## config.mk

```make
export PLATFORM = ihp-sg13g2
export DESIGN_NAME = sample_rom_arbiter
export DESIGN_NICKNAME = d
export VERILOG_FILES = /design/src/rtl/sample_arb_pkg.sv /design/src/rtl/sample_rom_arbiter_rr_pick.sv /design/src/rtl/sample_rom_arbiter.sv
export SDC_FILE = /design/constraint.sdc
export NUM_CORES = 1
export LEC_CHECK = 0
export BUFFER_PORTS_ARGS = -buffer_cell sg13g2_buf_2
export CORE_UTILIZATION = 48
export DETAILED_ROUTE_END_ITERATION = 6
export PLACE_DENSITY = 0.83
export SYNTH_ARGS = -nofsm -noshare
export SYNTH_HDL_FRONTEND = slang
export SYNTH_SLANG_ARGS = --single-unit
```

## constraint.sdc

```tcl
create_clock -name clk -period 1.6 [get_ports clk]
set_clock_uncertainty 0.15 [all_clocks]
set_input_delay 0.32 -clock clk [delete_from_list [all_inputs] [get_ports clk]]
set_output_delay 0.32 -clock clk [all_outputs]
set_load 0.01 [all_outputs]
```

## src/rtl/sample_arb_pkg.sv

```systemverilog
// Shared types and constants for the sample ROM arbiter.
package sample_arb_pkg;

   localparam int SAMPLE_ADDR_W    = 14;
   localparam int SAMPLE_DATA_W    = 16;
   localparam int SAMPLE_ROM_DEPTH = 8770;

   // One tag-pipe stage: read in flight and which requester it belongs to.
   typedef struct packed {
      logic       vld;
      logic [2:0] idx;
   } arb_tag_t;

   // Binary requester index to one-hot strobe (up to 8 requesters).
   function automatic logic [7:0] onehot(input logic [2:0] idx);
      onehot = 8'b0000_0001 << idx;
   endfunction

endpackage

```

## src/rtl/sample_rom_arbiter_rr_pick.sv

```systemverilog
// Combinational round-robin picker: rotate requests so the pointer
// position becomes bit 0, take the lowest set bit, rotate back.
module rr_pick #(
   parameter int N_REQ = 4,
   parameter int IDX_W = $clog2(N_REQ)
) (
   input  logic [N_REQ-1:0] req,
   input  logic [IDX_W-1:0] ptr,
   output logic [N_REQ-1:0] gnt,
   output logic [IDX_W-1:0] idx
);

   logic [IDX_W-1:0] pos [N_REQ];
   logic [N_REQ-1:0] rot;
   logic [N_REQ-1:0] pick;

   // Rotated position i maps to requester (i + ptr) mod N_REQ.
   always_comb begin
      int s;
      s = 0;
      for (int i = 0; i < N_REQ; i++) begin
         s = i + int'(ptr);
         if (s >= N_REQ) s = s - N_REQ;
         pos[i] = IDX_W'(s);
      end
   end

   // Rotate, isolate lowest set bit.
   always_comb begin
      for (int i = 0; i < N_REQ; i++) rot[i] = req[pos[i]];
      pick = rot & (~rot + N_REQ'(1));
   end

   // Rotate the winner back to requester numbering.
   always_comb begin
      gnt = '0;
      idx = '0;
      for (int i = 0; i < N_REQ; i++) begin
         if (pick[i]) begin
            gnt[pos[i]] = 1'b1;
            idx         = pos[i];
         end
      end
   end

endmodule

```

## src/rtl/sample_rom_arbiter.sv

```systemverilog
// Sample ROM arbiter: shares one single-port sample ROM among N_REQ voice
// players with round-robin grants, carrying the requester tag through the
// ROM latency and returning data with a per-requester valid strobe.
// Optional build macro SAMPLE_ARB_PRIO0_EN: requester 0 (drum pad) takes
// absolute priority; the others round-robin over pointer range 1..N_REQ-1.
module sample_rom_arbiter
   import sample_arb_pkg::*;
#(
   parameter int N_REQ   = 4,
   parameter int ADDR_W  = SAMPLE_ADDR_W,
   parameter int DATA_W  = SAMPLE_DATA_W,
   parameter int ROM_LAT = 1
) (
   input  logic                    clk,
   input  logic                    reset,
   input  logic [N_REQ-1:0]        req,
   input  logic [N_REQ*ADDR_W-1:0] req_addr,
   input  logic                    flush,
   output logic [N_REQ-1:0]        gnt,
   output logic [N_REQ-1:0]        rd_valid,
   output logic [DATA_W-1:0]       rd_data,
   output logic                    busy,
   output logic                    rom_en,
   output logic [ADDR_W-1:0]       rom_addr,
   input  logic [DATA_W-1:0]       rom_dout
);

   localparam int IDX_W = $clog2(N_REQ);
   localparam logic [IDX_W-1:0] IDX_LAST = IDX_W'(N_REQ - 1);

   logic [IDX_W-1:0]  rr_ptr;
   logic [IDX_W-1:0]  ptr_next;
   logic [N_REQ-1:0]  req_rr;
   logic [N_REQ-1:0]  pick_gnt;
   logic [IDX_W-1:0]  pick_idx;
   logic [N_REQ-1:0]  gnt_raw;
   logic [IDX_W-1:0]  gnt_idx;
   logic              prio_hit;
   logic              gnt_any;
   logic              issue;
   logic [ADDR_W-1:0] sel_addr;
   arb_tag_t          tag_pipe [ROM_LAT+1];

`ifdef SAMPLE_ARB_PRIO0_EN
   // Requester 0 bypasses the rotation; the pointer never visits 0.
   localparam logic [IDX_W-1:0] PTR_RST = IDX_W'(1);
   assign req_rr   = req & ~N_REQ'(1);
   assign prio_hit = req[0];
`else
   localparam logic [IDX_W-1:0] PTR_RST = '0;
   assign req_rr   = req;
   assign prio_hit = 1'b0;
`endif

   rr_pick #(
      .N_REQ (N_REQ),
      .IDX_W (IDX_W)
   ) u_rr_pick (
      .req (req_rr),
      .ptr (rr_ptr),
      .gnt (pick_gnt),
      .idx (pick_idx)
   );

   // Final grant selection, suppressed while reset is asserted.
   always_comb begin
      gnt_raw  = prio_hit ? N_REQ'(1) : pick_gnt;
      gnt_idx  = prio_hit ? '0 : pick_idx;
      ptr_next = (pick_idx == IDX_LAST) ? PTR_RST : pick_idx + IDX_W'(1);
   end

   assign gnt     = reset ? gnt_raw : '0;
   assign gnt_any = |gnt;
   // A grant in a flush cycle is discarded, so it never reaches the ROM.
   assign issue   = gnt_any & ~flush;

   // Address of the granted requester.
   always_comb begin
      sel_addr = '0;
      for (int i = 0; i < N_REQ; i++) begin
         if (gnt_raw[i]) sel_addr = req_addr[i*ADDR_W +: ADDR_W];
      end
   end

   // Round-robin pointer: advance past the winner, including in flush cycles.
   always_ff @(posedge clk or negedge reset) begin
      if (!reset) begin
         rr_ptr <= PTR_RST;
      end else if (gnt_any && !prio_hit) begin
         rr_ptr <= ptr_next;
      end
   end

   // ROM enable/address registers; address holds on idle cycles.
   always_ff @(posedge clk or negedge reset) begin
      if (!reset) begin
         rom_en   <= 1'b0;
         rom_addr <= '0;
      end else begin
         rom_en <= issue;
         if (issue) rom_addr <= sel_addr;
      end
   end

   // Tag shift pipe aligned with the ROM read; flush kills every stage.
   always_ff @(posedge clk or negedge reset) begin
      if (!reset) begin
         for (int k = 0; k <= ROM_LAT; k++) tag_pipe[k] <= '0;
      end else begin
         tag_pipe[0].vld <= issue;
         tag_pipe[0].idx <= 3'(gnt_idx);
         for (int k = 1; k <= ROM_LAT; k++) begin
            tag_pipe[k].vld <= tag_pipe[k-1].vld & ~flush;
            tag_pipe[k].idx <= tag_pipe[k-1].idx;
         end
      end
   end

   // Output registers: capture ROM data with the owning requester's strobe.
   always_ff @(posedge clk or negedge reset) begin
      if (!reset) begin
         rd_valid <= '0;
         rd_data  <= '0;
      end else if (tag_pipe[ROM_LAT-1].vld && !flush) begin
         rd_valid <= N_REQ'(onehot(tag_pipe[ROM_LAT-1].idx));
         rd_data  <= rom_dout;
      end else begin
         rd_valid <= '0;
      end
   end

   // Busy while any tag stage holds a live read.
   always_comb begin
      busy = 1'b0;
      for (int k = 0; k <= ROM_LAT; k++) busy = busy | tag_pipe[k].vld;
   end

endmodule

```

Word-level counts from Yosys, hierarchy flattened
Index checks and enable logic that the tools add are counted.
{"block": "op_classes", "add_sub_neg": 9, "n_mul": 0, "div_mod_pow": 0, "magnitude_cmp": 12, "n_eq_ne": 1, "n_shift": 1, "n_mux": 35, "n_bitwise": 9, "reduce_logical": 7}
{"operator": "two-way mux 14 bit", "count": 4}
{"operator": "two-way mux 4 bit", "count": 6}
{"operator": "two-way mux 2 bit", "count": 9}
{"operator": "< comparator 2 x 3 -> 1 bit (second input constant)", "count": 4}
{"operator": "OR 4 bit", "count": 3}
{"operator": "greater-or-equal comparator 3 bit (second input constant)", "count": 3}
{"operator": "binary-select mux 1 bit (select 2 bit)", "count": 4}
{"operator": "demux 1 bit (select 2 bit)", "count": 4}
{"operator": "greater-or-equal comparator 2 x 1 -> 1 bit (second input constant)", "count": 4}
{"operator": "two-way mux 1 bit", "count": 8}
{"operator": "subtractor 2 x 1 -> 2 bit (second input constant)", "count": 4}
{"operator": "adder 2 x 2 -> 3 bit (first input constant)", "count": 2}
{"operator": "logical AND 1 bit", "count": 5}
{"operator": "adder 4 x 1 -> 4 bit (second input constant)", "count": 1}
{"operator": "AND 4 bit", "count": 1}
{"operator": "NOT 4 bit", "count": 1}
{"operator": "OR reduction 4 bit", "count": 1}
{"operator": "<< shifter 1 x 2 -> 4 bit (first input constant)", "count": 1}
{"operator": "adder 1 x 2 -> 3 bit (first input constant)", "count": 1}
{"operator": "greater-or-equal comparator 2 x 3 -> 1 bit (second input constant)", "count": 1}
{"operator": "adder 2 x 1 -> 2 bit (second input constant)", "count": 1}
{"operator": "AND 1 bit", "count": 2}
{"operator": "equality test 2 bit (second input constant)", "count": 1}
{"operator": "logical NOT 1 bit", "count": 1}
{"operator": "other kinds (2)", "count": 2}
{"block": "word_totals", "register_bits": 40, "latch_bits": 0, "ramBits": 0, "romBits": 0, "inputBits": 79, "output_inout_bits": 40, "elab_cells": 81, "memories": 0}

Logic depth before layout (Yosys ltp)
Gate-level depths: netlist of run 1.
{"block": "depth", "depth_word": 19, "mapped_depth": 8, "mapped_depth_nobuf": 5}

Hierarchy
From an unflattened synthesis of run 1, not the netlist that was laid out.
{"block": "unflattened", "hier_cells": 195, "area_unflattened_um2": 3722.6}
{"mod": "sample_rom_arbiter", "n_inst": 1, "cells_per_inst": 161, "area_each_um2": 3414.2, "seq_area_each_um2": 1959.6}
{"mod": "rr_pick", "n_inst": 1, "cells_per_inst": 34, "area_each_um2": 308.4, "seq_area_each_um2": 0.0}

Worst setup path after synthesis of run 1
No wires, ideal clock.
{"block": "synth_path", "path_kind": "input -> output", "from": "in req[1]", "to": "out gnt[2]", "arrival_time_ns": 0.938, "required_time_ns": 1.130, "path_slack_ns": 0.192, "path_stages": 6, "n_path_buf": 2, "path_cell_list": "buf_8 nor2_1 a221oi_1 buf_2 nor2b_1 and2_1"}
{"block": "synth_via", "elab_chain_cells": 13, "elab_cells_between_ends": 19, "classes_between": "add/sub (1); mux (13); bitwise (5)"}
{"element": "start, declared", "line_no": "sample_rom_arbiter.sv:16", "rtl": "input logic [N_REQ-1:0] req,"}
{"element": "binary-select mux 1 bit (select 2 bit)", "line_no": "sample_rom_arbiter_rr_pick.sv:30", "rtl": "for (int i = 0; i < N_REQ; i++) rot[i] = req[pos[i]];"}
{"element": "two-way mux 1 bit (implied by the code)", "line_no": "sample_rom_arbiter_rr_pick.sv:30"}
{"element": "NOT 4 bit", "line_no": "sample_rom_arbiter_rr_pick.sv:31", "rtl": "pick = rot & (~rot + N_REQ'(1));"}
{"element": "adder 4 x 1 -> 4 bit", "line_no": "sample_rom_arbiter_rr_pick.sv:31"}
{"element": "AND 4 bit *", "line_no": "sample_rom_arbiter_rr_pick.sv:31"}
{"element": "two-way mux 4 bit", "line_no": "sample_rom_arbiter_rr_pick.sv:39", "rtl": "if (pick[i]) begin"}
{"element": "OR 4 bit (no line)"}
{"element": "two-way mux 4 bit", "line_no": "sample_rom_arbiter_rr_pick.sv:39"}
{"element": "OR 4 bit (no line)"}
{"element": "two-way mux 4 bit", "line_no": "sample_rom_arbiter_rr_pick.sv:39"}
{"element": "OR 4 bit (no line)"}
{"element": "two-way mux 4 bit *", "line_no": "sample_rom_arbiter_rr_pick.sv:39"}
{"element": "two-way mux 4 bit *", "line_no": "sample_rom_arbiter.sv:72", "rtl": "assign gnt = reset ? gnt_raw : '0;"}
{"element": "end, declared", "line_no": "sample_rom_arbiter.sv:19", "rtl": "output logic [N_REQ-1:0] gnt,"}
Every way passes the cells marked *; elsewhere a longest branch is shown, timed or not. The select of a mux whose other input is x is not followed.

Worst setup path after layout of run 1
{"block": "layout_path", "from": "reg rr_ptr[1]", "to": "out gnt[1]"}
{"block": "layout_via", "elab_chain_cells": 15, "elab_cells_between_ends": 54, "classes_between": "add/sub (8); order compare (12); mux (25); bitwise (5); reduce/logical (4)"}
{"element": "start, declared", "line_no": "sample_rom_arbiter.sv:31", "rtl": "logic [IDX_W-1:0] rr_ptr;"}
{"element": "start signal, assigned", "line_no": "sample_rom_arbiter.sv:90", "rtl": "rr_ptr <= ptr_next;"}
{"element": "parallel branches: the longest is 13 deep, another holds adder 4 x 1 -> 4 bit"}
{"element": "two-way mux 4 bit *", "line_no": "sample_rom_arbiter_rr_pick.sv:39"}
{"element": "two-way mux 4 bit *", "line_no": "sample_rom_arbiter.sv:72"}
Mark *: on every way between the ends. The select of a mux whose other input is x is not followed.

==> results.toml, run 1 <==
[global_routing]
first_global_vias = 2273
grt_first_pass_wirelength_um = 14700
antenna_found_initial = 0
grtUsageTotal = 0.0802
grt_max_degree = 9
grt-ovfl-total = 0

[cells_and_area]
syn2layout_area_growth_pct = 31.8
nNetsFinal = 451
fillers = 434
drive_gt1_frac = 0.386
post-route-util = 0.650
stdcell_area_mm2 = 0.00543
antenna_cells = 0

[yosys]
synth_cell_types = 25
synth_top_area_frac = 0.476
synth_flop_cell = "dfrbpq_1"
yosys_register_bits = 40
yosysSeqAreaShare = 0.476
avgSynthCellArea_um2 = 18.2
synth.most_common_cell = "dfrbpq_1"
yosys_warnings = 1
ys_top_cells_by_count = "40 x dfrbpq_1, 30 x mux2_1, 29 x nand3b_1"
synth_area_leaders = "dfrbpq_1 48%, mux2_1 13%, nand3b_1 8.9%"
synth_area_mm2 = 0.00412
yosysTopAreaCell = "dfrbpq_1"
synthCells = 227
syn-num-nets = 306

[setup_path]
cp_max_fo = 8
r2r_end = "rom_addr[9]"
cp.arrival_ns = 1.05
path_cells = "a21o_1 -> a221oi_1 -> and2_1 -> buf_2"
critPathRequiredTime_ns = 1.13
path_class = "reg -> out"
crit_end = "gnt[1]"
max_stage_delay_ns = 0.24
critPathLaunchType = "register"
r2r-start = "rr_ptr[1]"
reg2reg_slack_ns = 0.23
rr_worst_depth = 7
endpoint_kind = "primary output"
cp-startpoint = "rr_ptr[1]"
crit_slowest_cell = "dfrbpq_2"

[floorplan]
dieArea_mm2 = 0.0163
tapCellCount = 0
io_pins = 119
fp.dieW_um = 128
die_h_um = 128
coreArea_mm2 = 0.00836
initial_core_util = 0.493
rows = 24

[route]
drt_iter0_markers = 108
routedWlPerCell_um = 25.7
drc = 0
via_per_inst = 5.76
drt_wl_total_um = 9520
dr.pass1.iters = 4
wl_metal2_um = 5300
drtAntennaViolNets = 0
wl_metal3_um = 4030
vias = 2132
wl_metal4_um = 182

[power_and_ir_drop]
vdd_ir_drop_max_v = 0.00824
power_frac_comb = 0.353
power.total_uw = 3500
switching_share = 0.240
pwr_density_cell_mw_per_mm2 = 645
power.clock.fraction = 0.112
p_switching_uw = 839
internal_power_uw = 2660
seqPwrFrac = 0.535
p_leak_uw = 0.221

[clock_network]
cts_tree = "done"
insertion_delay_ns = 0.21
path_clk_slew_ns = 0.04
cts_setup_buffers = 0
cts_max_path_buffers = 2
clockRootBuffer = "buf_4"
postCtsHoldBufs = 0
numCtsBuffers = 9
htreeDepth = 3
clock_sinks = 40

[timing]
rsz0062_at_grt = "false"
slew_viol_final = 0
setup_slack_ns = 0.0819
worst_pin_slew_ns = 0.254
fin_crit_ns = 1.52
drv_fanout = 0
max_slew_margin = 0.899
max_clock_freq_ghz = 0.659
finalCritPeriodShare = 0.949
hold_viol = 0
tns_ns = 0
finalSetupViolations = 0

[placement]
port_buffers = 118
dp_hpwl_um = 8340
dpl_cell_area_mm2 = 0.00529
place_ws_ns = 0.0555
gp_congestion = 0.516

[flow_run]
drv_cap = 0

[hold_path]
hold_class = "reg -> reg"

[outcome]
outcome = "finished, final reports clean"
[critical path: cells and delay by family, from the launching register on]
family / cells / cell delay [ns]
DFF: 1 / 0.24
and+or+nand+nor: 1 / 0.15
buffers and inverters: 1 / 0.09
AOI/OAI and AO/OA: 2 / 0.36
[logic make-up after synthesis]
kind of cell	synth area share
simple gates	0.214
mux	0.132
compound gates	0.110
flops	0.476
buf+inv	0.0678
[stage by stage]
stage                     instances  hold WS, ns
after floorplan                 227       0.0984
after global placement          361        0.107
after detailed placement        361        0.114
after CTS                       370        0.122
after global routing            370        0.122
final                           370        0.119
[layout make-up]
cell class / instances / area [µm²] / area share
repair buffers: 153 / 1410 / 0.260
flip-flops and latches: 40 / 1960 / 0.361
clock buffers: 9 / 131 / 0.0241
multi-input cells: 162 / 1890 / 0.347
inverters: 6 / 39.9 / 0.00735
[placed cells by master, fill, tap and decap left out]
cell,Yosys,final
a21o_1,3,3
a21oi_1,17,17
a221oi_1,3,3
a22oi_1,16,16
and2_1,3,3
and3_1,2,2
buf_1,6,24
buf_2,9,123
buf_4,0,11
buf_8,3,4
dfrbpq_1,40,39
dfrbpq_2,0,1
inv_1,5,4
inv_2,0,1
inv_4,1,1
mux2_1,30,30
nand2_1,17,17
nand2b_1,5,5
nand3_1,15,15
nand3b_1,29,29
nor2_1,4,3
nor2_2,0,1
nor2b_1,6,6
nor3_1,2,2
nor3_2,1,1
nor4_1,1,1
o21ai_1,5,5
or2_1,3,3
[state kept, by name, summed over array words and instances (netlist names)]
name      count
tag_pipe      3
rom_addr     14
rd_data      16
rd_valid      4
rr_ptr        2
rom_en        1
[worst min path at each step]
stage,start,to,slack [ns],cells after the start
2_1_floorplan,tag_pipe[5],rd_valid[0],0.1,1
3_3_place_gp,tag_pipe[5],rd_valid[0],0.11,1
3_5_place_dp,tag_pipe[5],rd_valid[1],0.11,1
4_1_cts,tag_pipe[5],rd_valid[1],0.12,1
5_1_grt,rom_dout[13],rd_data[13],0.12,2
6_report,tag_pipe[5],rd_valid[0],0.12,1
[power by group through the flow]
stage | clock network, µW | registers [µW] | logic [µW]
after detailed placement | 0 | 1890 | 1240
after global routing | 442 | 1900 | 1350
after global placement | 0 | 1880 | 1210
after floorplan | 0 | 1910 | 702
after CTS | 406 | 1880 | 1240
final | 392 | 1870 | 1240
[metal layers]
layer   track usage  share of wire  vias up
Metal5            0         0.0012        -
Metal2        0.209           0.56      944
Metal1            -              -     1145
Metal4     0.000294          0.019        2
Metal3        0.122           0.42       41
[timing repair]
action / in CTS / in global routing
setup endpoints to repair: 1 / 2
gates resized for setup: 1 / 2
pin swaps: 0 / 2
(Power assumes the default switching activity.)
==> inputs of run 2 (changes only) <==
==> constraint.sdc (replaced) <==
create_clock -name clk -period 1.6 [get_ports clk]
set_clock_uncertainty 0.15 [all_clocks]
set_input_delay 0.08 -clock clk [delete_from_list [all_inputs] [get_ports clk]]
set_output_delay 0.08 -clock clk [all_outputs]
set_load 0.01 [all_outputs]
==> results.toml, run 2 (synthesized netlist as in run 1, its figures left out) <==
[cells_and_area]
syn2layout_area_growth_pct = 36.8
antenna_cells = 0
final_common_cell = "buf_2"
drive_gt1_frac = 0.347
top_regs = "rd_data (16), rom_addr (14), rd_valid (4)"
multi_input_area_mm2 = 0.00189
largest_register = "rd_data"
nNetsFinal = 467
final_cell_mix = "122 x buf_2, 40 x dfrbpq_1, 30 x mux2_1"
largest_reg_flops = 16
register_area_mm2 = 0.00196
fillers = 396

[route]
dr.pass1.iters = 4
drt_wl_total_um = 10300
drtAntennaViolNets = 0
via_per_inst = 5.74
drc = 0
routedWlPerCell_um = 26.6
drt_iter0_markers = 117
vias = 2215

[timing]
worst_pin_slew_ns = 0.312
max_slew_margin = 0.876
slew_viol_final = 0
finalSetupViolations = 0
hold_slack_ns = 0.0197
fin_crit_ns = 1.52
finalCritPeriodShare = 0.950
max_clock_freq_ghz = 0.658
rsz0062_at_grt = "false"
drv_fanout = 0
hold_viol = 0
tns_ns = 0

[setup_path]
r2r_end = "rom_addr[9]"
r2r-start = "rr_ptr[0]"
cp.depth = 7
max_stage_delay_ns = 0.36
path_buf_inv = 4
critPathLaunchType = "primary input"
critPathTopFamily = "buffers and inverters"
critPathRequiredTime_ns = 1.37
cp_max_fo = 8
rr_worst_depth = 6
cp_common_cell = "buf_2"
path_class = "in -> out"
endpoint_kind = "primary output"
cp.arrival_ns = 1.29
crit_slowest_cell = "dlygate4sd3_1"
crit_end = "gnt[1]"
cp-startpoint = "req[3]"
reg2reg_slack_ns = 0.15
path_cells = "dlygate4sd3_1 -> buf_2 -> or2_1 -> a221oi_1 -> buf_1 -> and2_1 -> buf_2"

[global_routing]
grtUsagemetal4 = 0
grtUsageTotal = 0.0856
grt_max_degree = 9
grt_first_pass_wirelength_um = 15300
busiest_layer = "Metal2"
antenna_found_initial = 0
first_global_vias = 2278
grtUsagemetal3 = 0.131
grt-ovfl-total = 0
use_metal2 = 0.222

[clock_network]
insertion_delay_ns = 0.22
cts_max_path_buffers = 2
path_clk_slew_ns = 0.04
clock_sinks = 40
numCtsBuffers = 9
htreeDepth = 3
cts_tree = "done"
cts_setup_buffers = 0
clockRootBuffer = "buf_4"

[hold_path]
hold_class = "in -> reg"

[placement]
gp_congestion = 0.517
dp_hpwl_um = 8370
port_buffers = 118

[floorplan]
rows = 24
coreArea_mm2 = 0.00836
fp.dieW_um = 128
io_pins = 119
tapCellCount = 0
dieArea_mm2 = 0.0163
initial_core_util = 0.493
die_h_um = 128

[outcome]
outcome = "finished, final reports clean"

[flow_run]
drv_cap = 0

[power_and_ir_drop]
vdd_ir_drop_max_v = 0.00417
pwr_density_cell_mw_per_mm2 = 611
p_leak_uw = 0.215
[run 2: cell count changes in the layout (fill, tap and decap cells not counted), sizes merged]
cell and delta:
dlygate4sd3 +19, buf -3
[run 2: through the flow]
step / util / cells / total power, µW / worst slack (ns) / cell area (µm²)
2_1_floorplan: - / 227 / 2610 / 0.345 / 4120
3_5_place_dp: 0.620 / 358 / 3020 / 0.179 / 5190
5_1_grt: 0.674 / 386 / 3620 / 0.0128 / 5640
4_1_cts: 0.673 / 386 / 3450 / 0.0707 / 5630
3_3_place_gp: 0.620 / 358 / 2980 / 0.224 / 5190
6_report: 0.674 / 386 / 3450 / 0.0793 / 5640
[run 2: routing by layer]
layer | share of wire | wire [µm] | vias to the layer above
Metal1 | - | - | 1176
Metal5 | 0 | 0 | -
Metal4 | 0.023 | 238 | 0
Metal3 | 0.42 | 4350 | 53
Metal2 | 0.55 | 5660 | 986
[run 2: worst min path at each step]
stage | slack (ns) | endpoint | depth (start not counted) | start
5_1_grt | 0.01 | rom_addr[13] | 4 | req_addr[27]
3_5_place_dp | 0.11 | rd_valid[0] | 1 | tag_pipe[5]
4_1_cts | 0.01 | rom_addr[8] | 4 | req_addr[22]
3_3_place_gp | 0.11 | rd_valid[0] | 1 | tag_pipe[5]
2_1_floorplan | 0.009 | rr_ptr[0] | 1 | reset
6_report | 0.02 | rom_addr[4] | 4 | req_addr[18]
[run 2: report_power, final]
part,total [µW],internal (µW),switching (µW)
combinational,1180,640,544
clock,403,206,197
sequential,1860,1750,106
total,3450,2600,846
[run 2: worst register-to-register path, stage delays in order (launching register included)]
cell and delay [ns]:
dfrbpq_1 0.20, inv_1 0.10, a221oi_1 0.30, buf_1 0.22
nand3b_1 0.11, nand3_1 0.11, mux2_1 0.13
[run 2: layout make-up]
type | instances | area share
sequential | 40 | 0.348
inverter | 6 | 0.00676
clock buffer | 9 | 0.0232
multi-input combinational | 162 | 0.335
timing repair buffer | 169 | 0.287
[run 2: repair_timing]
action,in CTS,in global routing
gates resized for setup,0,3
endpoints found under the hold margin,20,0
endpoints found under the setup margin,0,2
hold buffers,19,0
==> inputs of run 3 (changes only) <==
- ABC_AREA: unset -> 1
- CORE_UTILIZATION: 48 -> 49
- SKIP_CTS_REPAIR_TIMING: unset -> 1
==> results.toml, run 3 <==
[route]
routedWlPerCell_um = 24.2
drc = 0
drt_wl_total_um = 12900
dr.pass1.iters = 4
via_per_inst = 5.30
vias = 2816
drt_iter0_markers = 274
drtAntennaViolNets = 0

[global_routing]
grtUsageTotal = 0.0865
antenna_found_initial = 0
grt-ovfl-total = 0
grt_max_degree = 9
grt_first_pass_wirelength_um = 16400
first_global_vias = 2574

[outcome]
violations = "negative setup slack"
outcome = "complete, but fails checks"

[cells_and_area]
drive_gt1_frac = 0.420
final_cell_mix = "136 x buf_2, 54 x buf_1, 53 x nand2_1"
final_common_cell = "buf_2"
syn2layout_area_growth_pct = 52.3
nNetsFinal = 605
largest_reg_flops = 16
top_regs = "rd_data (16), rom_addr (14), rd_valid (4)"
antenna_cells = 0
post-route-util = 0.784
fillers = 355
largest_register = "rd_data"
finalNonFillerCells = 531

[floorplan]
io_pins = 119
fp.dieW_um = 130
coreArea_mm2 = 0.00858
initial_core_util = 0.514
rows = 24
tapCellCount = 0
die_h_um = 130
dieArea_mm2 = 0.0169

[power_and_ir_drop]
switching_share = 0.369
p_leak_uw = 0.179
internal_power_uw = 3880
pwr_density_cell_mw_per_mm2 = 916
p_switching_uw = 2270
seqPwrFrac = 0.350
power.total_uw = 6160
vdd_ir_drop_max_v = 0.0155
power.clock.fraction = 0.079
power_frac_comb = 0.570

[yosys]
syn-num-nets = 387
synth_comb_area_leader = "simple AND/OR/NAND/NOR gates"
synth.most_common_cell = "nand2_1"
yosys_warnings = 1
synthSimpleGateAreaFrac = 0.379
yosys-mux-area-fraction = 0.0658
synth_compound_area_frac = 0.0374
synth_flop_cell = "dfrbpq_1"
synth_area_leaders = "dfrbpq_1 44%, nand2_1 12%, nor2b_1 8.6%"
post_synth_xor_area_fraction = 0.00329
yosysSeqAreaShare = 0.444
avgSynthCellArea_um2 = 14.3
synth_top_area_frac = 0.444
synth_area_mm2 = 0.00441
yosysTopAreaCell = "dfrbpq_1"
synthCells = 308
synth_cell_types = 24
ys_top_cells_by_count = "75 x nand2_1, 42 x nor2b_1, 40 x dfrbpq_1"
yosys_register_bits = 40

[timing]
max_clock_freq_ghz = 0.534
worst_pin_slew_ns = 0.246
drv_fanout = 0
slew_viol_final = 0
fin_crit_ns = 1.87
hold_viol = 0
rsz0062_at_grt = "true"
finalCritPeriodShare = 1.17
finalSetupViolations = 22
setup_slack_ns = -0.273
max_slew_margin = 0.902

[setup_path]
path_class = "reg -> reg"
cp_max_fo = 8
rr_worst_depth = 17
crit_slowest_cell = "dfrbpq_2"
max_stage_delay_ns = 0.25
cp_common_cell = "buf_2"
cp-startpoint = "rr_ptr[0]"
endpoint_kind = "register"
path_buf_inv = 14
critPathLaunchType = "register"
cp.depth = 17
r2r-start = "rr_ptr[0]"
path_cells = "xnor2_1 -> buf_2 -> buf_2 -> buf_2 -> buf_2 -> buf_2 -> buf_2 -> buf_2 -> buf_2 -> buf_2 -> buf_2 -> buf_2 -> buf_1 -> buf_1 -> buf_1 -> nand3_1 -> nand4_1"
critPathTopFamily = "buffers and inverters"
critPathRequiredTime_ns = 1.56
cp.arrival_ns = 1.83

[placement]
port_buffers = 118
numPlacedInstances = 461
gp_congestion = 0.585
dp_hpwl_um = 9110

[clock_network]
numCtsBuffers = 9
cts_max_path_buffers = 2
clock_sinks = 40
insertion_delay_ns = 0.22
path_clk_slew_ns = 0.04
clockRootBuffer = "buf_4"
htreeDepth = 3
cts_tree = "done"

[flow_run]
drv_cap = 0

[hold_path]
min-delay-start = "req_addr[32]"
hold_class = "in -> reg"
hold_depth = 5
run 3: cell types whose count changed in the layout (fill, tap and decap cells not counted), sizes merged, moves of 5 or more:
cell / delta
inv: +17
nand3b: -29
nand2: +83
nor2: +33
nand3: -7
dlygate4sd3: +5
mux2: -14
buf: +51
a22oi: -15
nor2b: +37
run 3: path summary, 6_finish.rpt:
path	to	slack [ns]
max	tag_pipe[5]	-0.27
min	rom_addr[4]	0.004
min in group asynchronous	rom_en	0.04
min reg2reg	rd_valid[1]	0.12
max in group asynchronous	rd_data[13]	0.80
max reg2reg	tag_pipe[5]	-0.27
run 3: layout make-up:
class                      instances  area, µm²  share of cell area
clock buffer                      16        181              0.0270
inverter                          23        138              0.0205
multi-input combinational        234       2260               0.336
sequential                        40       1960               0.292
timing repair buffer             218       2180               0.324
run 3: metrics by stage:
step	worst slack, ns	hold slack, ns	setup TNS (ns)	instance area (µm²)
2_1_floorplan	-0.0537	0.0270	-0.455	4410
3_3_place_gp	-0.0526	0.107	-0.345	5720
3_5_place_dp	-0.0754	0.108	-0.775	5720
4_1_cts	-0.204	-0.110	-1.53	5900
5_1_grt	-0.383	0.00918	-6.30	6720
6_report	-0.273	0.00426	-4.29	6720
run 3: metal layers:
metal | GRT usage | vias to the layer above | routed length, µm
Metal5 | 0 | - | 0
Metal3 | 0.147 | 100 | 5740
Metal2 | 0.205 | 1288 | 6580
Metal1 | - | 1428 | -
Metal4 | 0 | 0 | 549
run 3: cell families after synthesis:
| kind of cell | after synthesis |
|---|---|
| AO/OA/AOI/OAI | 18 |
| XOR/XNOR | 1 |
| buffers and inverters | 34 |
| flip-flops | 40 |
| multiplexers | 16 |
| AND/OR/NAND/NOR | 199 |
run 3: worst register-to-register path: cells and delay by family (launching register included):
kind	cells	stage delay, ns
buf+inv	14	1.01
xor+xnor	1	0.21
simple gates	2	0.12
flops	1	0.25
run 3: power groups by stage:
stage	clock, µW	combinational (µW)	sequential (µW)
global placement	0	2670	2140
CTS	497	2750	2140
detailed placement	0	2730	2160
finish	488	3510	2160
global route	531	3830	2190
floorplan	0	1640	2200
